File: config.mk
export PLATFORM = asap7
export DESIGN_NAME = sync_fifo_core
export DESIGN_NICKNAME = d
export VERILOG_FILES = /design/src/rtl/fifo_pkg.sv /design/src/rtl/fifo_dpram.sv /design/src/rtl/sync_fifo_core.sv
export SDC_FILE = /design/constraint.sdc
export NUM_CORES = 1
export LEC_CHECK = 0
export BUFFER_PORTS_ARGS = -buffer_cell BUFx2_ASAP7_75t_R
export CORE_ASPECT_RATIO = 0.75
export CORE_MARGIN = 1.2
export CORE_UTILIZATION = 61
export CORNER = BC
export DETAILED_ROUTE_END_ITERATION = 16
export GPL_ROUTABILITY_DRIVEN = 0
export GPL_TIMING_DRIVEN = 0
export PLACE_DENSITY = 0.93
export SYNTH_ARGS = -nofsm -noshare
export SYNTH_HDL_FRONTEND = slang
export SYNTH_SLANG_ARGS = --single-unit
File: constraint.sdc
# times in ps, capacitances in fF
create_clock -name clk -period 370 [get_ports clk]
set_input_delay 74 -clock clk [delete_from_list [all_inputs] [get_ports clk]]
set_output_delay 74 -clock clk [all_outputs]
set_load 5 [all_outputs]
File: src/rtl/fifo_pkg.sv
// Shared constants for the core-test-path FIFO: default geometry,
// almost-full/almost-empty thresholds and the error counter width.
package fifo_pkg;

    localparam int DEF_WID  = 8;
    localparam int DEF_AW   = 4;
    localparam int DEF_AFTH = 12;
    localparam int DEF_AETH = 4;
    localparam int ERRCNT_W = 16;

endpackage : fifo_pkg

File: src/rtl/fifo_dpram.sv
// Simple dual-port RAM, 2^AW x WID: synchronous write port and a registered
// read port. Only the read data register is reset, so the FIFO output comes
// up as zero while the storage array itself stays uninitialised.
module fifo_dpram #(
    parameter int WID = 8,
    parameter int AW  = 4
) (
    input  logic           clk,
    input  logic           rst,
    input  logic           wren,
    input  logic [AW-1:0]  wraddr,
    input  logic [WID-1:0] wrdata,
    input  logic           rden,
    input  logic [AW-1:0]  rdaddr,
    output logic [WID-1:0] rddata
);

    logic [WID-1:0] mem [2**AW];

    // Storage array write; no reset so it maps onto plain RAM cells.
    always_ff @(posedge clk) begin
        if (wren) begin
            mem[wraddr] <= wrdata;
        end
    end

    // Read register loads only on a read and otherwise holds the last word;
    // a same-address write in the same cycle returns the old contents.
    always_ff @(posedge clk or posedge rst) begin
        if (rst) begin
            rddata <= '0;
        end else if (rden) begin
            rddata <= mem[rdaddr];
        end
    end

endmodule : fifo_dpram

File: src/rtl/sync_fifo_core.sv
// Single-clock FIFO between the sequence-data generator and the traffic
// checker. Tracks occupancy with wrap-bit pointers, registers all status
// flags, and keeps sticky overflow/underflow indications.
// Optional feature: define FIFO_ERRCNT_EN to build 16-bit saturating
// dropped-write / ignored-read counters; otherwise ovfcnt/udfcnt are tied 0.
module sync_fifo_core
    import fifo_pkg::*;
#(
    parameter int WID  = DEF_WID,
    parameter int AW   = DEF_AW,
    parameter int AFTH = DEF_AFTH,
    parameter int AETH = DEF_AETH
) (
    input  logic                clk,
    input  logic                rst,
    input  logic                fifowr,
    input  logic [WID-1:0]      fifodi,
    input  logic                fiford,
    output logic [WID-1:0]      fifodo,
    output logic                fifodovld,
    output logic                fifofull,
    output logic                fifoempty,
    output logic                fifoafull,
    output logic                fifoaempty,
    output logic [AW:0]         fifolen,
    output logic                fifoovf,
    output logic                fifoudf,
    input  logic                errclr,
    output logic [ERRCNT_W-1:0] ovfcnt,
    output logic [ERRCNT_W-1:0] udfcnt
);

    localparam logic [AW:0] PTR_ONE = (AW + 1)'(1);
    localparam logic [AW:0] AFTH_V  = (AW + 1)'(AFTH);
    localparam logic [AW:0] AETH_V  = (AW + 1)'(AETH);

    logic [AW:0] wrptr, rdptr;
    logic [AW:0] wrptr_nxt, rdptr_nxt, level_nxt;
    logic        rdacc, wracc;
    logic        ovf_evt, udf_evt;
    logic        full_nxt, empty_nxt;

    // Accept decisions use the registered flags; a read at full frees the
    // slot the simultaneous write lands in, so that write is still taken.
    always_comb begin
        rdacc     = fiford & ~fifoempty;
        wracc     = fifowr & (~fifofull | rdacc);
        ovf_evt   = fifowr & ~wracc;
        udf_evt   = fiford & ~rdacc;
        wrptr_nxt = wracc ? wrptr + PTR_ONE : wrptr;
        rdptr_nxt = rdacc ? rdptr + PTR_ONE : rdptr;
        level_nxt = wrptr_nxt - rdptr_nxt;
        full_nxt  = (wrptr_nxt[AW] != rdptr_nxt[AW]) &&
                    (wrptr_nxt[AW-1:0] == rdptr_nxt[AW-1:0]);
        empty_nxt = (wrptr_nxt == rdptr_nxt);
    end

    // Pointers and status flags, registered from the post-edge pointer values.
    always_ff @(posedge clk or posedge rst) begin
        if (rst) begin
            wrptr      <= '0;
            rdptr      <= '0;
            fifolen    <= '0;
            fifofull   <= 1'b0;
            fifoempty  <= 1'b1;
            fifoafull  <= 1'b0;
            fifoaempty <= 1'b1;
        end else begin
            wrptr      <= wrptr_nxt;
            rdptr      <= rdptr_nxt;
            fifolen    <= level_nxt;
            fifofull   <= full_nxt;
            fifoempty  <= empty_nxt;
            fifoafull  <= (level_nxt >= AFTH_V);
            fifoaempty <= (level_nxt <= AETH_V);
        end
    end

    // Output strobe tracks accepted reads one cycle later; the async reset
    // kills any read that was in flight.
    always_ff @(posedge clk or posedge rst) begin
        if (rst) begin
            fifodovld <= 1'b0;
        end else begin
            fifodovld <= rdacc;
        end
    end

    // Sticky error flags: a new event in the errclr cycle keeps the flag set.
    always_ff @(posedge clk or posedge rst) begin
        if (rst) begin
            fifoovf <= 1'b0;
            fifoudf <= 1'b0;
        end else begin
            fifoovf <= ovf_evt | (fifoovf & ~errclr);
            fifoudf <= udf_evt | (fifoudf & ~errclr);
        end
    end

`ifdef FIFO_ERRCNT_EN
    localparam logic [ERRCNT_W-1:0] CNT_ONE = ERRCNT_W'(1);

    // Saturating dropped-write counter; errclr with a coincident event leaves 1.
    always_ff @(posedge clk or posedge rst) begin
        if (rst) begin
            ovfcnt <= '0;
        end else if (errclr) begin
            ovfcnt <= ovf_evt ? CNT_ONE : '0;
        end else if (ovf_evt && (ovfcnt != '1)) begin
            ovfcnt <= ovfcnt + CNT_ONE;
        end
    end

    // Saturating ignored-read counter, same clear/event rules as above.
    always_ff @(posedge clk or posedge rst) begin
        if (rst) begin
            udfcnt <= '0;
        end else if (errclr) begin
            udfcnt <= udf_evt ? CNT_ONE : '0;
        end else if (udf_evt && (udfcnt != '1)) begin
            udfcnt <= udfcnt + CNT_ONE;
        end
    end
`else
    assign ovfcnt = '0;
    assign udfcnt = '0;
`endif

    fifo_dpram #(
        .WID (WID),
        .AW  (AW)
    ) u_ram (
        .clk    (clk),
        .rst    (rst),
        .wren   (wracc),
        .wraddr (wrptr[AW-1:0]),
        .wrdata (fifodi),
        .rden   (rdacc),
        .rdaddr (rdptr[AW-1:0]),
        .rddata (fifodo)
    );

endmodule : sync_fifo_core

File: asap7_excerpts/config.mk
# Some lines of asap7/config.mk
# The design's config.mk overrides what is set with ?=.
export DONT_USE_CELLS          = *x1p*_ASAP7* *xp*_ASAP7*
export DONT_USE_CELLS          += SDF* ICG*
export MIN_ROUTING_LAYER       ?= M2
export MIN_CLK_ROUTING_LAYER   ?= M4
export MAX_ROUTING_LAYER       ?= M7
File: asap7_excerpts/tech.lef
# Some lines of asap7/lef/asap7_tech_1x_201209.lef
LAYER M1
  TYPE ROUTING ;
  DIRECTION VERTICAL ;
  PITCH 0.036 ;
  WIDTH 0.018 ;
END M1
LAYER M2
  TYPE ROUTING ;
  DIRECTION HORIZONTAL ;
  WIDTH 0.018 ;
  PITCH 0.045 0.036 ;
END M2
LAYER M3
  TYPE ROUTING ;
  DIRECTION VERTICAL ;
  PITCH 0.036 ;
  WIDTH 0.018 ;
END M3
LAYER M4
  TYPE ROUTING ;
  DIRECTION HORIZONTAL ;
  PITCH 0.048 ;
  WIDTH 0.024 ;
END M4
LAYER M5
  TYPE ROUTING ;
  DIRECTION VERTICAL ;
  PITCH 0.048 ;
  WIDTH 0.024 ;
END M5
LAYER M6
  TYPE ROUTING ;
  DIRECTION HORIZONTAL ;
  PITCH 0.064 ;
  WIDTH 0.032 ;
END M6
LAYER M7
  TYPE ROUTING ;
  DIRECTION VERTICAL ;
  PITCH 0.064 ;
  WIDTH 0.032 ;
  TYPE ROUTING ;
  DIRECTION VERTICAL ;
END M7
# Some lines of asap7/lef/asap7sc7p5t_28_R_1x_220121a.lef
SITE asap7sc7p5t
  CLASS CORE ;
  SIZE 0.054 BY 0.270 ;
END asap7sc7p5t
File: asap7_excerpts/setRC.tcl
# Some lines of asap7/setRC.tcl
# kohm/um and fF/um, for estimates until the routed wires are extracted.
set_layer_rc -layer M2 -resistance 4.62311E-02 -capacitance 1.84542E-01
set_layer_rc -layer M3 -resistance 3.63251E-02 -capacitance 1.53955E-01
set_layer_rc -layer M4 -resistance 2.03083E-02 -capacitance 1.89434E-01
set_layer_rc -layer M5 -resistance 1.93005E-02 -capacitance 1.71593E-01
set_layer_rc -layer M6 -resistance 1.18619E-02 -capacitance 1.76146E-01
set_layer_rc -layer M7 -resistance 1.25311E-02 -capacitance 1.47030E-01
set_wire_rc -signal -resistance 3.23151E-02 -capacitance 1.73323E-01
set_wire_rc -clock -resistance 5.13971E-02 -capacitance 1.44549E-01
File: asap7_excerpts/cells.lib
/* Parts of the Liberty data used for synthesis and timing (excerpt, values as in the source).
   Cells: for some kinds of gate, the type with the most total area after synthesis (run 1). Some
   cells of the worst setup path after synthesis (run 1) are included. Some of that path's arcs have
   their delay table, with only the index points near the path's slews and loads. Of an arc's
   conditions, only those that set its delay on the path are kept. The other tables are samples, cut
   to their first index points. All files have the units and conditions of the first. Other cells,
   attributes and tables are omitted. */
/* asap7/lib/NLDM/asap7sc7p5t_AO_RVT_FF_nldm_211120.lib.gz */
library (asap7sc7p5t_AO_RVT_FF_nldm_211120) {
  delay_model : table_lookup;
  capacitive_load_unit (1,ff);
  leakage_power_unit : "1pW";
  time_unit : "1ps";
  voltage_unit : "1V";
  input_threshold_pct_fall : 50;
  input_threshold_pct_rise : 50;
  nom_temperature : 0;
  nom_voltage : 0.77;
  output_threshold_pct_fall : 50;
  output_threshold_pct_rise : 50;
  slew_lower_threshold_pct_fall : 10;
  slew_lower_threshold_pct_rise : 10;
  slew_upper_threshold_pct_fall : 90;
  slew_upper_threshold_pct_rise : 90;
  operating_conditions (PVT_0P77V_0C) {
    process : 1;
    temperature : 0;
    voltage : 0.77;
  }
  lu_table_template (delay_template_7x7_x1) {
    variable_1 : input_net_transition;
    variable_2 : total_output_net_capacitance;
  }
  cell (AO32x1_ASAP7_75t_R) {
    area : 0.11664;
    pin (Y) {
      direction : output;
      function : "(A1 * A2 * A3) + (B1 * B2)";
      max_capacitance : 46.08;
      timing () {
        related_pin : "B2";
        timing_sense : positive_unate;
        timing_type : combinational;
        when : "(A1 * A2 * !A3 * B1)";
        cell_rise (delay_template_7x7_x1) {
          index_1 ("10, 20, 40, 80");
          index_2 ("0.72, 1.44, 2.88");
          values ( \
            "17.5846, 20.3581, 25.0001", \
            "19.3495, 22.13, 26.7757", \
            "22.0247, 24.8697, 29.5806", \
            "26.0084, 28.9293, 33.7776" \
          );
        }
      }
    }
    pin (A1) {
      direction : input;
      capacitance : 0.555933;
    }
    pin (A2) {
      direction : input;
      capacitance : 0.469737;
    }
    pin (A3) {
      direction : input;
      capacitance : 0.517448;
    }
    pin (B1) {
      direction : input;
      capacitance : 0.485909;
    }
    pin (B2) {
      direction : input;
      capacitance : 0.443089;
    }
  }
}
/* asap7/lib/NLDM/asap7sc7p5t_INVBUF_RVT_FF_nldm_220122.lib.gz */
library (asap7sc7p5t_INVBUF_RVT_FF_nldm_211120) {
  lu_table_template (delay_template_7x7_x1) {
    variable_1 : input_net_transition;
    variable_2 : total_output_net_capacitance;
  }
  cell (BUFx2_ASAP7_75t_R) {
    area : 0.0729;
    pin (Y) {
      direction : output;
      function : "A";
      max_capacitance : 92.16;
      timing () {
        related_pin : "A";
        timing_sense : positive_unate;
        timing_type : combinational;
        cell_fall (delay_template_7x7_x1) {
          index_1 ("5, 10, 20");
          index_2 ("2.88, 5.76, 11.52, 23.04");
          values ( \
            "15.6055, 19.421, 26.363, 39.8217", \
            "17.2451, 21.0313, 27.9712, 41.4448", \
            "20.3794, 24.1683, 31.066, 44.5322" \
          );
        }
      }
    }
    pin (A) {
      direction : input;
      capacitance : 0.577042;
    }
  }
  cell (INVx1_ASAP7_75t_R) {
    area : 0.04374;
    pin (Y) {
      direction : output;
      function : "!A";
      max_capacitance : 46.08;
      timing () {
        related_pin : "A";
        timing_sense : negative_unate;
        timing_type : combinational;
        cell_fall (delay_template_7x7_x1) {
          index_1 ("20, 40");
          index_2 ("0.72, 1.44, 2.88");
          values ( \
            "7.4414, 10.1602, 14.3589", \
            "9.35102, 13.0167, 18.6943" \
          );
        }
      }
    }
    pin (A) {
      direction : input;
      capacitance : 0.683716;
    }
  }
}
/* asap7/lib/NLDM/asap7sc7p5t_OA_RVT_FF_nldm_211120.lib.gz */
library (asap7sc7p5t_OA_RVT_FF_nldm_211120) {
  lu_table_template (delay_template_7x7_x1) {
    variable_1 : input_net_transition;
    variable_2 : total_output_net_capacitance;
  }
  cell (OA21x2_ASAP7_75t_R) {
    area : 0.10206;
    leakage_power () {
      value : 118.393;
    }
    pin (Y) {
      direction : output;
      function : "(A1 * B) + (A2 * B)";
      max_capacitance : 92.16;
      timing () {
        related_pin : "B";
        timing_sense : positive_unate;
        timing_type : combinational;
        when : "(A1 * A2)";
        cell_fall (delay_template_7x7_x1) {
          index_1 ("5, 10, 20");
          index_2 ("1.44, 2.88");
          values ( \
            "12.4677, 14.5516", \
            "14.1352, 16.1933", \
            "17.1927, 19.2881" \
          );
        }
      }
    }
    pin (A1) {
      direction : input;
      capacitance : 0.618357;
    }
    pin (A2) {
      direction : input;
      capacitance : 0.64849;
    }
    pin (B) {
      direction : input;
      capacitance : 0.636321;
    }
  }
}
/* asap7/lib/NLDM/asap7sc7p5t_SIMPLE_RVT_FF_nldm_211120.lib.gz */
library (asap7sc7p5t_SIMPLE_RVT_FF_nldm_250407) {
  lu_table_template (delay_template_7x7) {
    variable_1 : input_net_transition;
    variable_2 : total_output_net_capacitance;
  }
  power_lut_template (power_template_7x7) {
    variable_1 : input_transition_time;
    variable_2 : total_output_net_capacitance;
  }
  cell (AND2x2_ASAP7_75t_R) {
    area : 0.08748;
    pin (Y) {
      direction : output;
      function : "(A * B)";
      max_capacitance : 92.16;
      timing () {
        related_pin : "A";
        timing_sense : positive_unate;
        timing_type : combinational;
        cell_rise (delay_template_7x7) {
          index_1 ("20, 40, 80");
          index_2 ("1.44, 2.88");
          values ( \
            "17.3846, 19.9057", \
            "19.8962, 22.4671", \
            "23.2849, 25.939" \
          );
        }
      }
    }
    pin (A) {
      direction : input;
      capacitance : 0.565527;
    }
    pin (B) {
      direction : input;
      capacitance : 0.577011;
    }
  }
  cell (FAx1_ASAP7_75t_R) {
    area : 0.20412;
    pin (CON) {
      direction : output;
      function : "(!A * !B) + (!A * !CI) + (!B * !CI)";
      max_capacitance : 46.08;
      timing () {
        related_pin : "B";
        timing_sense : negative_unate;
        timing_type : combinational;
        when : "(A * !CI)";
        cell_fall (delay_template_7x7) {
          index_1 ("10, 20");
          index_2 ("2.88, 5.76");
          values ( \
            "22.5406, 34.1489", \
            "25.5166, 37.1757" \
          );
        }
      }
    }
    pin (SN) {
      direction : output;
      function : "(A * B * !CI) + (A * !B * CI) + (!A * B * CI) + (!A * !B * !CI)";
      max_capacitance : 46.08;
    }
    pin (A) {
      direction : input;
      capacitance : 2.04328;
    }
    pin (B) {
      direction : input;
      capacitance : 2.24198;
    }
    pin (CI) {
      direction : input;
      capacitance : 1.65129;
    }
  }
  cell (NAND2x1_ASAP7_75t_R) {
    area : 0.08748;
    cell_leakage_power : 73.0228;
    leakage_power () {
      value : 73.0228;
    }
    pin (Y) {
      direction : output;
      function : "(!A) + (!B)";
      max_capacitance : 46.08;
      timing () {
        related_pin : "B";
        timing_sense : negative_unate;
        timing_type : combinational;
        cell_rise (delay_template_7x7) {
          index_1 ("5, 10");
          index_2 ("1.44, 2.88");
          values ( \
            "8.31209, 12.2772", \
            "9.91639, 13.8902" \
          );
        }
      }
      internal_power () {
        related_pin : "B";
        rise_power (power_template_7x7) {
          index_1 ("5, 10, 20");
          index_2 ("0.72, 1.44");
          values ( \
            "0.258992, 0.283162", \
            "0.236216, 0.257186", \
            "0.228164, 0.240709" \
          );
        }
      }
    }
    pin (A) {
      direction : input;
      capacitance : 1.07898;
    }
    pin (B) {
      direction : input;
      capacitance : 1.08055;
    }
  }
}
/* asap7/lib/NLDM/asap7sc7p5t_SEQ_RVT_FF_nldm_220123.lib */
library (asap7sc7p5t_SEQ_RVT_FF_nldm_220123) {
  power_lut_template (passive_power_template_7x1) {
    variable_1 : input_transition_time;
  }
  cell (DFFHQNx1_ASAP7_75t_R) {
    area : 0.2916;
    leakage_power () {
      value : 150.698;
    }
    pin (QN) {
      direction : output;
      function : "IQN";
      max_capacitance : 46.08;
    }
    pin (CLK) {
      direction : input;
      capacitance : 0.52201;
      internal_power () {
        when : "(!D * !QN)";
        fall_power (passive_power_template_7x1) {
          index_1 ("5, 10, 20");
          values ( \
            "0.729938, 0.724046, 0.718802" \
          );
        }
      }
    }
    pin (D) {
      direction : input;
      capacitance : 0.62135;
    }
    ff (IQN,IQNN) {
      clocked_on : "CLK";
      next_state : "!D";
    }
  }
}
# [Word level (Yosys, flattened, before mapping)]
# Memory sizes are Yosys's and may differ from the RTL's. A register that Yosys moved wholly into a read port is not among the register bits.
# Index checks and enable logic that the tools add are counted.
[totals] regBits=22 ram_bits=128 out_inout_bits=52 word_cells=38 n_memories=1
[memory_table] name="u_ram.mem" words=16 word_bits=8 rd=1 rd_ports_with_merged_regs=1 write_ports=1 line_no="fifo_dpram.sv:18" rtl="logic [WID-1:0] mem [2**AW];"
[classes] addsub=3 magnitude_cmp=2 eq_ne=3 muxes=4 bitwise=14 n_reduce_logical=1
[ops] cell="adder 5 x 1 -> 5 bit (second input constant)" n=2
[ops] cell="2-to-1 mux 5 bit" n=2
[ops] cell="bitwise AND 1 bit" n=6
[ops] cell="== test 5 bit" n=1
[ops] cell=">= comparator 5 x 4 -> 1 bit (second input constant)" n=1
[ops] cell="less-or-equal comparator 5 x 3 -> 1 bit (second input constant)" n=1
[ops] cell="NOT 1 bit" n=5
[ops] cell="subtractor 5 bit" n=1
[ops] cell="== test 4 bit" n=1
[ops] cell="OR 1 bit" n=3
[ops] cell="2-to-1 mux 1 bit" n=2
[ops] cell="logical AND 1 bit" n=1
[ops] cell="!= test 1 bit" n=1

# [Logic depth before layout (Yosys ltp)]
# Gate-level depths: netlist (run 1).
[depth] depth_word=7 mapped_depth=11 depth_no_buf=10

# [By module]
# From an unflattened synthesis (run 1), not the netlist that was laid out.
[unflattened] hier_cells=878 area_unflattened_um2=114.482
[by_module_without_submodules] mod="fifo_dpram" instances=1 cells_each=705 area_each_um2=91.081 seq_area_each_um2=40.357
[by_module_without_submodules] mod="sync_fifo_core" instances=1 cells_each=173 area_each_um2=23.401 seq_area_each_um2=8.340

# [Worst setup path before layout (run 1)]
# Ideal clock, no wire load.
[synth_path] kind="input to register" from="in fiford" to="reg fifoafull" setup_ps=14.9 arrival_ps=302.0 required_ps=355.1 path_slack_ps=53.1 path_stages=11 n_path_buf=1 path_cell_list="NAND2x1 > INVx1 > BUFx2 > NAND2x1 > AND2x2 > FAx1 > OR5x1 > OA21x2 > AO32x1 > NAND3x1 > AO32x1"
[synth_via] elab_cells_between_ends=7 cone_classes="add/sub: 1; order compare: 1; mux: 2; bitwise: 3"
[synth_rtl] element="start, declared" line_no="sync_fifo_core.sv:18" rtl="input logic fiford,"
[synth_rtl] element="bitwise AND 1 bit" line_no="sync_fifo_core.sv:46" rtl="rdacc = fiford & ~fifoempty;"
[synth_rtl] element="named net rdacc" line_no="sync_fifo_core.sv:39" rtl="logic rdacc, wracc;"
[synth_rtl] element="2-to-1 mux 5 bit" line_no="sync_fifo_core.sv:51" rtl="rdptr_nxt = rdacc ? rdptr + PTR_ONE : rdptr;"
[synth_rtl] element="named net rdptr_nxt[1]" line_no="sync_fifo_core.sv:38" rtl="logic [AW:0] wrptr_nxt, rdptr_nxt, level_nxt;"
[synth_rtl] element="subtractor 5 bit" line_no="sync_fifo_core.sv:52" rtl="level_nxt = wrptr_nxt - rdptr_nxt;"
[synth_rtl] element=">= comparator 5 x 4 -> 1 bit" line_no="sync_fifo_core.sv:74" rtl="fifoafull <= (level_nxt >= AFTH_V);"
[synth_rtl] element="end signal, assigned" line_no="sync_fifo_core.sv:74"
[synth_rtl] element="end, declared" line_no="sync_fifo_core.sv:23" rtl="output logic fifoafull,"
# The timed path passes the listed nets, and every way through them passes these cells.

# [Worst setup path in the final report (run 1)]
[layout_path] from="reg fifoempty" to="reg fifoafull"
[layout_via] elab_cells_between_ends=8 cone_classes="add/sub: 1; order compare: 1; mux: 2; bitwise: 4"
[layout_rtl] element="start, declared" line_no="sync_fifo_core.sv:22" rtl="output logic fifoempty,"
[layout_rtl] element="start signal, assigned" line_no="sync_fifo_core.sv:73" rtl="fifoempty <= empty_nxt;"
[layout_rtl] element="NOT 1 bit" line_no="sync_fifo_core.sv:46"
[layout_rtl] element="bitwise AND 1 bit" line_no="sync_fifo_core.sv:46"
[layout_rtl] element="named net rdacc" line_no="sync_fifo_core.sv:39"
[layout_rtl] element="2-to-1 mux 5 bit" line_no="sync_fifo_core.sv:51"
[layout_rtl] element="named net rdptr_nxt[1]" line_no="sync_fifo_core.sv:38"
[layout_rtl] element="subtractor 5 bit" line_no="sync_fifo_core.sv:52"
[layout_rtl] element=">= comparator 5 x 4 -> 1 bit" line_no="sync_fifo_core.sv:74"
# The timed path passes the listed nets, and every way through them passes these cells.

# [Use of the excerpt's cells after synthesis (run 1)]
[synth_cell_usage] cell="DFFHQNx1" n=128 area_um2=37.325
[synth_cell_usage] cell="NAND2x1" n=132 area_um2=11.547
[synth_cell_usage] cell="OA21x2" n=80 area_um2=8.165
[synth_cell_usage] cell="BUFx2" n=89 area_um2=6.488
[synth_cell_usage] cell="INVx1" n=101 area_um2=4.418
[synth_cell_usage] cell="AND2x2" n=13 area_um2=1.137
[synth_cell_usage] cell="AO32x1" n=3 area_um2=0.350
[synth_cell_usage] cell="FAx1" n=1 area_um2=0.204
[synth_cell_usage] cell="types not in the excerpt (30)" n=353 area_um2=43.813
[synth_cell_usage] cell="total" n=900 area_um2=113.447

# [Cell delays on the worst setup path before layout (run 1)]
# Ideal clock, no wire load.
[synth_launch] kind="input to register" input_arrival_ps=74.0
[synth_arcs] cell="NAND2x1" pins="B to Y" edges="fall to rise" input_slew_ps=0.0 fanout=4 load_fF=2.82 cell_delay_ps=10.5 t_out_ps=84.5
[synth_arcs] cell="INVx1" pins="A to Y" edges="rise to fall" input_slew_ps=26.3 fanout=3 load_fF=2.42 cell_delay_ps=14.2 t_out_ps=98.7
[synth_arcs] cell="BUFx2" pins="A to Y" edges="fall to fall" input_slew_ps=17.7 fanout=10 load_fF=6.85 cell_delay_ps=24.8 t_out_ps=123.5
[synth_arcs] cell="NAND2x1" pins="A to Y" edges="fall to rise" input_slew_ps=20.0 fanout=5 load_fF=3.52 cell_delay_ps=20.5 t_out_ps=144.0
[synth_arcs] cell="AND2x2" pins="A to Y" edges="rise to rise" input_slew_ps=27.7 fanout=2 load_fF=2.86 cell_delay_ps=20.9 t_out_ps=164.8
[synth_arcs] cell="FAx1" pins="B to CON" edges="rise to fall" input_slew_ps=13.1 fanout=5 load_fF=3.78 cell_delay_ps=27.1 t_out_ps=191.9
[synth_arcs] cell="OR5x1" pins="C to Y" edges="fall to fall" input_slew_ps=44.2 fanout=1 load_fF=0.63 cell_delay_ps=35.9 t_out_ps=227.8
[synth_arcs] cell="OA21x2" pins="B to Y" edges="fall to fall" input_slew_ps=11.3 fanout=1 load_fF=0.47 cell_delay_ps=13.2 t_out_ps=240.9
[synth_arcs] cell="AO32x1" pins="A2 to Y" edges="fall to fall" input_slew_ps=5.8 fanout=2 load_fF=1.92 cell_delay_ps=24.2 t_out_ps=265.1
[synth_arcs] cell="NAND3x1" pins="C to Y" edges="fall to rise" input_slew_ps=14.3 fanout=3 load_fF=1.97 cell_delay_ps=17.5 t_out_ps=282.6
[synth_arcs] cell="AO32x1" pins="B2 to Y" edges="rise to rise" input_slew_ps=22.6 fanout=1 load_fF=0.62 cell_delay_ps=19.3 t_out_ps=302.0
[synth_path_end] arrival_ps=302.0 required_ps=355.1 path_slack_ps=53.1

==> results, run 1 <==
- The synthesized-area fraction occupied by ao, oa, aoi and oai cells is 0.2257.
- The top cell type's share of synthesized area is 0.3290.
- Detailed placement finished with a half-perimeter wire length of 1.816 mm.
- For the pin with the worst max-slew slack, the measured transition is 183.2 ps.
- The number of clock sinks is 158.
- The total wire length is 2.445 mm.
- The post-route clock period utilization is 0.8882.
- The overall track demand over capacity in global routing is 0.1169.
- The floorplan has 43 rows.
- The die covers 257.9 µm².
- After detailed routing, the number of vias per cell comes to 7.503.
- Dividing the detail-routed wire length by the instance count gives 2.205 µm.
- The cell area that synthesis handed to floorplanning was 113.4 µm².
- Of the total synthesized cell area, the portion taken by XOR and XNOR cells is 0.01427.
- After clock tree synthesis, the clock-pin slew on the worst setup and hold paths is 14 ps.
- Of all nets on the critical path, the largest fanout is 10.
- TritonCTS built the clock tree.
- The proportion of synthesized chip area in sequential cells is 0.4293.
- In this run, synthesis produced a sequential element count of 158.
- The net total in the final layout is 1024.
- Summed over all failing endpoints, the final setup total negative slack is 0 ps.
- For this run, the share of the core covered by cells in the final layout is 0.6970.
- The data arrival time of the critical path is 381 ps.
- The final global-route overflow total is 0.
- The critical path class is flop to flop.
- The first detailed-routing pass ran for 4 iterations.
- The number of levels in the clock H-tree is 4.
- The post-placement cell area is 120.8 µm².
- The share of cells above drive strength 1 is 0.3265.
- The floorplan step set the die width to 18.15 µm.
- In the post-route analysis, the smallest setup slack over all paths is 41.37 ps.
- The repair_antennas step left the layout with diodes totalling 0.
- Setup repair after global routing left no endpoint under its margin.
- The clock passes through at most 2 buffers.
- The layout overhead on the synthesized area is 11.70%.
- The remaining routing DRC violations is 0.
- Data on the critical path is required at its endpoint by 422 ps.
- The number of distinct library cells after synthesis is 38.
- The synthesized-area fraction occupied by and/or/nand/nor cells is 0.2277.
- The most frequently used cell type in the post-synthesis netlist is NAND2x1_ASAP7_75t_R.
- Max-cap violations in this run came to 0.
- The post-detailed-route count of antenna-violating nets is 0.
- The number of inserted filler cells in the final layout is 838.
- The total count of max-transition violations in the final report came to 0.
- The via count of the first global-routing pass is 7375.
- The path class of the tightest hold or removal check is input pin to flop.
- The design draws 4.130 mW.
- The flow ran to the end, and the final reports show no timing, DRC or antenna violations.
- In the synthesized netlist, the cells that appear most often are 132 x NAND2x1_ASAP7_75t_R, 128 x DFFHQNx1_ASAP7_75t_R, 101 x INVx1_ASAP7_75t_R.
- For this run, the leading register cell type out of synthesis is DFFHQNx1_ASAP7_75t_R.
- The count of buffers inserted at the top-level ports is 31.
- The total clock buffers created by CTS is 17.
- In the post-synthesis netlist, the biggest area contributors are DFFHQNx1_ASAP7_75t_R 33%, NAND2x1_ASAP7_75t_R 10%, DFFASRHQNx1_ASAP7_75t_R 10%, OA21x2_ASAP7_75t_R 7.2%, OA211x2_ASAP7_75t_R 6.8%.
- Of the total synthesized cell area, the portion taken by full adders, half adders and majority gates is 0.001799.
- Power spread over the standard cell area amounts to 32600 nW/µm².
- During I/O placement, the number of pins put on the boundary was 65.
- The post-cts resize count is 0.
- The tree is rooted in a BUFx4_ASAP7_75t_R.
- The routed via count is 8321.
- The first global-routing pass estimated 3.760 mm of wire.
- The final critical path time including I/O delays and setup is 328.6 ps.
- Across the VDD grid, the largest voltage drop is 17.55 mV.
- The number of setup violations in the final report is 0.
- A synthesized cell averages 0.1261 µm².
- In this run, post-CTS hold repair placed 0 buffers.
- The clock reaches the later pin of the worst-skew pair after 66 ps.
- The vertical die dimension is 14.21 µm.
- The post-place setup slack is 16.03 ps.
- The highest clock rate is 3043 MHz.
- The detailed router finished its first iteration with 229 violations.
- The final hold violation count is 0.
- Entering global routing, the biggest net connects 31 pins.
- The top cell type by total area after synthesis is DFFHQNx1_ASAP7_75t_R.
- The worst relative slew slack is 0.4276.
- Synthesis produced 900 cells.
- Between clock sinks in the finished design, the worst skew comes to 5.848 ps.
- The dominant combinational cell family by area after synthesis is simple AND/OR/NAND/NOR gates.
- The number of setup buffers added after CTS is 0.
- The number of warning messages in the yosys log is 1.
- The startpoint type of the worst setup path is a flop.
- The total core area is 181.8 µm².
- Of all flip-flops after synthesis, the portion carrying an async set or reset was 0.1899.
- Summing all non-filler instances in the final layout gives an area of 126.7 µm².
- STA classifies the critical path endpoint as a flop.
- For this configuration, the core starts out at a cell density of 0.6240.
- Summed over all cells, the static leakage comes to 74.80 nW.
cells by family (layout without fill, tap and decap cells):
| kind of cell | after synthesis | in the layout |
|---|---|---|
| adder cells (fa/ha/maj) | 1 | 1 |
| other | 2 | 62 |
| buffers and inverters | 195 | 258 |
| AO/OA/AOI/OAI | 243 | 243 |
| XOR/XNOR | 10 | 10 |
| AND/OR/NAND/NOR | 291 | 291 |
| flip-flops | 158 | 158 |
worst paths after layout:
kind / slack (ps) / cells past startpoint / end / start
setup / recovery: 41 / 11 / fifoafull / fifoempty
hold / removal: 26 / 3 / fifoovf / errclr
setup reg to reg: 41 / 11 / fifoafull / fifoempty
hold reg to reg: 45 / 2 / u_ram.mem[11][6] / u_ram.mem[11][6]
max in group asynchronous: 249 / 2 / fifoempty / rst
min in group asynchronous: 55 / 2 / fifolen[4] / rst
through the flow:
step / hold WS (ps) / instances
after floorplan: 43.36 / 960
after global placement: 44.28 / 1077
after detailed placement: 44.70 / 1077
after CTS: 27.20 / 1109
after global routing: 24.89 / 1109
final: 26.24 / 1109
worst max-delay path, stage by stage, from the launching register on:
cell,delay [ps]
DFFASRHQNx1_ASAP7_75t_R,54
NAND2x1_ASAP7_75t_R,26
INVx1_ASAP7_75t_R,16
BUFx2_ASAP7_75t_R,27
NAND2x1_ASAP7_75t_R,24
AND2x2_ASAP7_75t_R,22
FAx1_ASAP7_75t_R,30
OR5x1_ASAP7_75t_R,37
OA21x2_ASAP7_75t_R,14
AO32x1_ASAP7_75t_R,25
NAND3x1_ASAP7_75t_R,19
AO32x1_ASAP7_75t_R,20
power by group:
group	internal, mW	total (mW)	switching, mW
Combinational	1.03	2.03	1.00
Clock	0.370	0.653	0.283
Sequential	1.23	1.44	0.217
cells in the final DEF (no fill, tap or decap), types with 4 or more instances in the layout:
master / n
AND3x1_ASAP7_75t_R: 35
INVx6_ASAP7_75t_R: 7
BUFx2_ASAP7_75t_R: 120
OA211x2_ASAP7_75t_R: 66
DFFASRHQNx1_ASAP7_75t_R: 30
OR3x1_ASAP7_75t_R: 42
AND2x2_ASAP7_75t_R: 13
BUFx10_ASAP7_75t_R: 16
OA21x2_ASAP7_75t_R: 80
TIELOx1_ASAP7_75t_R: 32
XNOR2x2_ASAP7_75t_R: 6
INVx1_ASAP7_75t_R: 101
AO21x1_ASAP7_75t_R: 78
TIEHIx1_ASAP7_75t_R: 30
NAND2x1_ASAP7_75t_R: 132
NOR2x1_ASAP7_75t_R: 54
OR4x1_ASAP7_75t_R: 4
OR2x2_ASAP7_75t_R: 4
DFFHQNx1_ASAP7_75t_R: 128
BUFx3_ASAP7_75t_R: 4
sequential cells by signal, summed over array words and instances (netlist names):
signal / cells
wrptr: 5
fifoudf: 1
fifofull: 1
fifoaempty: 1
u_ram.rddata: 8
u_ram.mem: 128
fifoovf: 1
fifoempty: 1
fifolen: 5
fifoafull: 1
rdptr: 5
fifodovld: 1
routing by layer:
| layer | track usage | vias to the layer above | wire (µm) |
|---|---|---|---|
| M7 | 0 | - | 0 |
| M6 | 0 | 0 | 1 |
| M5 | 0.02891 | 4 | 73 |
| M4 | 0.04760 | 95 | 460 |
| M3 | 0.2114 | 764 | 1084 |
| M2 | 0.2875 | 4360 | 824 |
| M1 | - | 3098 | - |
cell type report:
type,count,area (µm²),area share
Multi-Input combinational cell,545,53.26,0.4203
Clock buffer,21,4.505,0.03555
Buffer,94,6.984,0.05511
Sequential cell,158,48.70,0.3843
Timing Repair Buffer,31,2.260,0.01783
Clock inverter,11,1.371,0.01082
Inverter,101,4.418,0.03486
Tap cell,86,2.508,0.01979
Tie cell,62,2.712,0.02140
(Power assumes the default switching activity.)
==> run 2, diff against run 1 <==
--- a/config.mk
+++ b/config.mk
@@ -8,12 +8,12 @@
 export BUFFER_PORTS_ARGS = -buffer_cell BUFx2_ASAP7_75t_R
 export CORE_ASPECT_RATIO = 0.75
 export CORE_MARGIN = 1.2
-export CORE_UTILIZATION = 61
+export CORE_UTILIZATION = 65
 export CORNER = BC
 export DETAILED_ROUTE_END_ITERATION = 16
 export GPL_ROUTABILITY_DRIVEN = 0
 export GPL_TIMING_DRIVEN = 0
-export PLACE_DENSITY = 0.93
+export PLACE_DENSITY = 0.95
 export SYNTH_ARGS = -nofsm -noshare
 export SYNTH_HDL_FRONTEND = slang
 export SYNTH_SLANG_ARGS = --single-unit
==> constraint.sdc (replaced) <==
# times in ps, capacitances in fF
create_clock -name clk -period 400 [get_ports clk]
set_input_delay 80 -clock clk [delete_from_list [all_inputs] [get_ports clk]]
set_output_delay 80 -clock clk [all_outputs]
set_load 5 [all_outputs]
==> results, run 2 (same netlist as run 1, synthesis figures left out) <==
- Dividing total power by cell area gives a power density of 30380 nW/µm².
- In the final timing run, aggregate negative setup slack is 0 ps.
- The critical path is of the flop to flop type.
- The remaining routing DRC violations is 0.
- The first detailed-routing pass took 6 iterations.
- The register name with the most flops is u_ram.mem.
- The clock root buffer is BUFx4_ASAP7_75t_R.
- The total core area is 168.0 µm².
- The clock net in this run drives a total of 158 sinks.
- At the pin with the least slew margin, the transition time is 183.9 ps.
- In this run the critical register-to-register path is captured at fifoafull.
- Headroom to the max-slew limit came out at 0.4253.
- The highest fanout seen on the critical path is 10.
- Row generation in the floorplan step produced 41 rows.
- The total clock buffers created by CTS is 17.
- Setup slack on the worst reg-to-reg path comes out at 71 ps.
- The startpoint identified for the worst register-to-register timing path is fifoempty.
- The initial cell density of the core is 0.6754.
- At the worst endpoint, the arrival time is 379 ps.
- In this run the static leakage power is 74.88 nW.
- Setup repair after global routing left no endpoint under its margin.
- In this run the tool buffered the top-level ports with 31 buffer cells.
- The startpoint identified for the worst hold timing path is fifodi[7].
- In the layout the commonest cells are 132 x NAND2x1_ASAP7_75t_R, 128 x DFFHQNx1_ASAP7_75t_R, 120 x BUFx2_ASAP7_75t_R.
- Leaving out fill and tap cells, the most frequent cell in the layout is NAND2x1_ASAP7_75t_R.
- Timing would allow up to 3038 MHz.
- Compared with the post-synthesis result, the final layout area differs by 11.49%.
- The maximum VDD drop is 14.41 mV.
- The final layout contains 1024 nets.
- The routed via count is 8377.
- The end point of the worst hold path is u_ram.mem[9][7].
- The final HPWL from detailed placement is 1.837 mm.
- The clock latency reported for the late side of the worst-skew pair is 69 ps.
- The final hold violation count is 0.
- The startpoint type of the worst setup path is a flop.
- The flip-flop count of the largest register after layout is 128.
- The total count of max-transition violations in the final report is 0.
- The final global-route overflow total is 0.
- Clock skew on the completed layout was measured at 10.26 ps.
- The final core area utilization is 0.7530.
- After filler insertion, the fill cell instance count of the layout stands at 773.
- The worst hold path passes through 2 cells.
- The data required time at the worst endpoint is 449 ps.
- The first global-routing pass estimated 3.793 mm of wire.
- The largest registers in the layout are u_ram.mem x128, u_ram.rddata x8.
- Entering global routing, the biggest net connects 31 pins.
- After clock tree synthesis, the clock-pin slew on the worst setup and hold paths is 16 ps.
- For this run, the total global-route usage over all layers was measured as 0.1235.
- The die area is 244.3 µm².
- The post-cts resize count is 0.
- The total wire length is 2.493 mm.
- Dividing the final minimum period by the clock period gives 0.8229.
- The tightest min-delay check is of the input pin to flop type.
- The via count of the first global-routing pass is 7283.
- Measured in cells, the most critical reg-to-reg path has a length of 11.
- The first routing iteration left 252 violations.
- The clock tree synthesis step divided the H-tree into 4 levels.
- In the final layout, the share of cells above drive strength 1 is 0.3265.
- Pin placement for this block handled 65 I/O pins.
- The number of antenna diodes in the final layout is 0.
- The post-detailed-route count of antenna-violating nets is 0.
- The flow ran to the end, and the final reports show no timing, DRC or antenna violations.
- The final critical path time including I/O delays and setup is 329.2 ps.
- The worst setup path is captured at a flop.
- The ratio of routed vias to standard cells is 7.581.
- In this run the deepest clock path goes through 2 buffers.
- The number of buffers inserted for hold repair after clock tree synthesis is 0.
- The number of setup violations in the final report is 0.
- The number of max-cap violations is 0.
- In this run the horizontal extent of the chip is 17.65 µm.
- Post-CTS timing repair inserted 0 buffers for setup.
- The average wire per standard cell is 2.256 µm.
- The vertical die dimension is 13.84 µm.
- TritonCTS built the clock tree.
==> run 2: changes by cell type in the layout (fill, tap and decap cells not counted), sizes merged <==
cell / previous run / this run
CKINVDC: 1 / 0
INV: 111 / 110
BUF: 146 / 148
==> run 2: layout make-up <==
cell class / instances / area (µm²) / area share
Clock buffer: 23 / 4.943 / 0.03908
Timing Repair Buffer: 31 / 2.260 / 0.01787
Sequential cell: 158 / 48.70 / 0.3850
Buffer: 94 / 6.984 / 0.05522
Inverter: 101 / 4.418 / 0.03493
Tie cell: 62 / 2.712 / 0.02144
Tap cell: 82 / 2.391 / 0.01890
Multi-Input combinational cell: 545 / 53.26 / 0.4211
Clock inverter: 9 / 0.8165 / 0.006455
==> run 2: stage by stage <==
step,setup WS (ps),power (mW),cells,instance area [µm²],hold slack (ps)
floorplan,77.12,2.965,960,116.1,43.36
global placement,43.07,3.180,1073,120.7,44.18
detailed placement,39.83,3.211,1073,120.7,44.67
CTS,74.59,3.817,1105,126.5,32.95
global route,62.01,3.931,1105,126.5,32.59
finish,70.83,3.842,1105,126.5,33.05
==> run 2: how the worst max path moves through the flow <==
stage          slack [ps]        end       from  depth (start not counted)
5_1_grt                62  fifoafull  fifoempty                         11
4_1_cts                75  fifoafull  fifoempty                         11
6_report               71  fifoafull  fifoempty                         11
3_3_place_gp           43  fifoafull     fiford                         12
3_5_place_dp           40  fifoafull     fiford                         12
2_1_floorplan          77  fifoafull     fiford                         11
==> run 2: critical path, cell delays in order, from the launching register on <==
cell	delay [ps]
DFFASRHQNx1_ASAP7_75t_R	54
NAND2x1_ASAP7_75t_R	27
INVx1_ASAP7_75t_R	16
BUFx2_ASAP7_75t_R	27
NAND2x1_ASAP7_75t_R	23
AND2x2_ASAP7_75t_R	22
FAx1_ASAP7_75t_R	30
OR5x1_ASAP7_75t_R	37
OA21x2_ASAP7_75t_R	13
AO32x1_ASAP7_75t_R	25
NAND3x1_ASAP7_75t_R	19
AO32x1_ASAP7_75t_R	20
==> run 2: per-layer routing <==
| metal | up-vias | wire length, µm | track usage | share of wire |
|---|---|---|---|---|
| M7 | - | 0 | 0 | 0 |
| M6 | 0 | 0 | 0 | 0 |
| M5 | 2 | 44 | 0.02002 | 0.018 |
| M4 | 74 | 481 | 0.05793 | 0.19 |
| M3 | 851 | 1137 | 0.2277 | 0.46 |
| M2 | 4352 | 829 | 0.3032 | 0.33 |
| M1 | 3098 | - | - | - |
==> run 2: power breakdown <==
group | switching (mW) | internal [mW]
clock network | 0.251 | 0.364
registers | 0.203 | 1.13
logic | 0.935 | 0.955
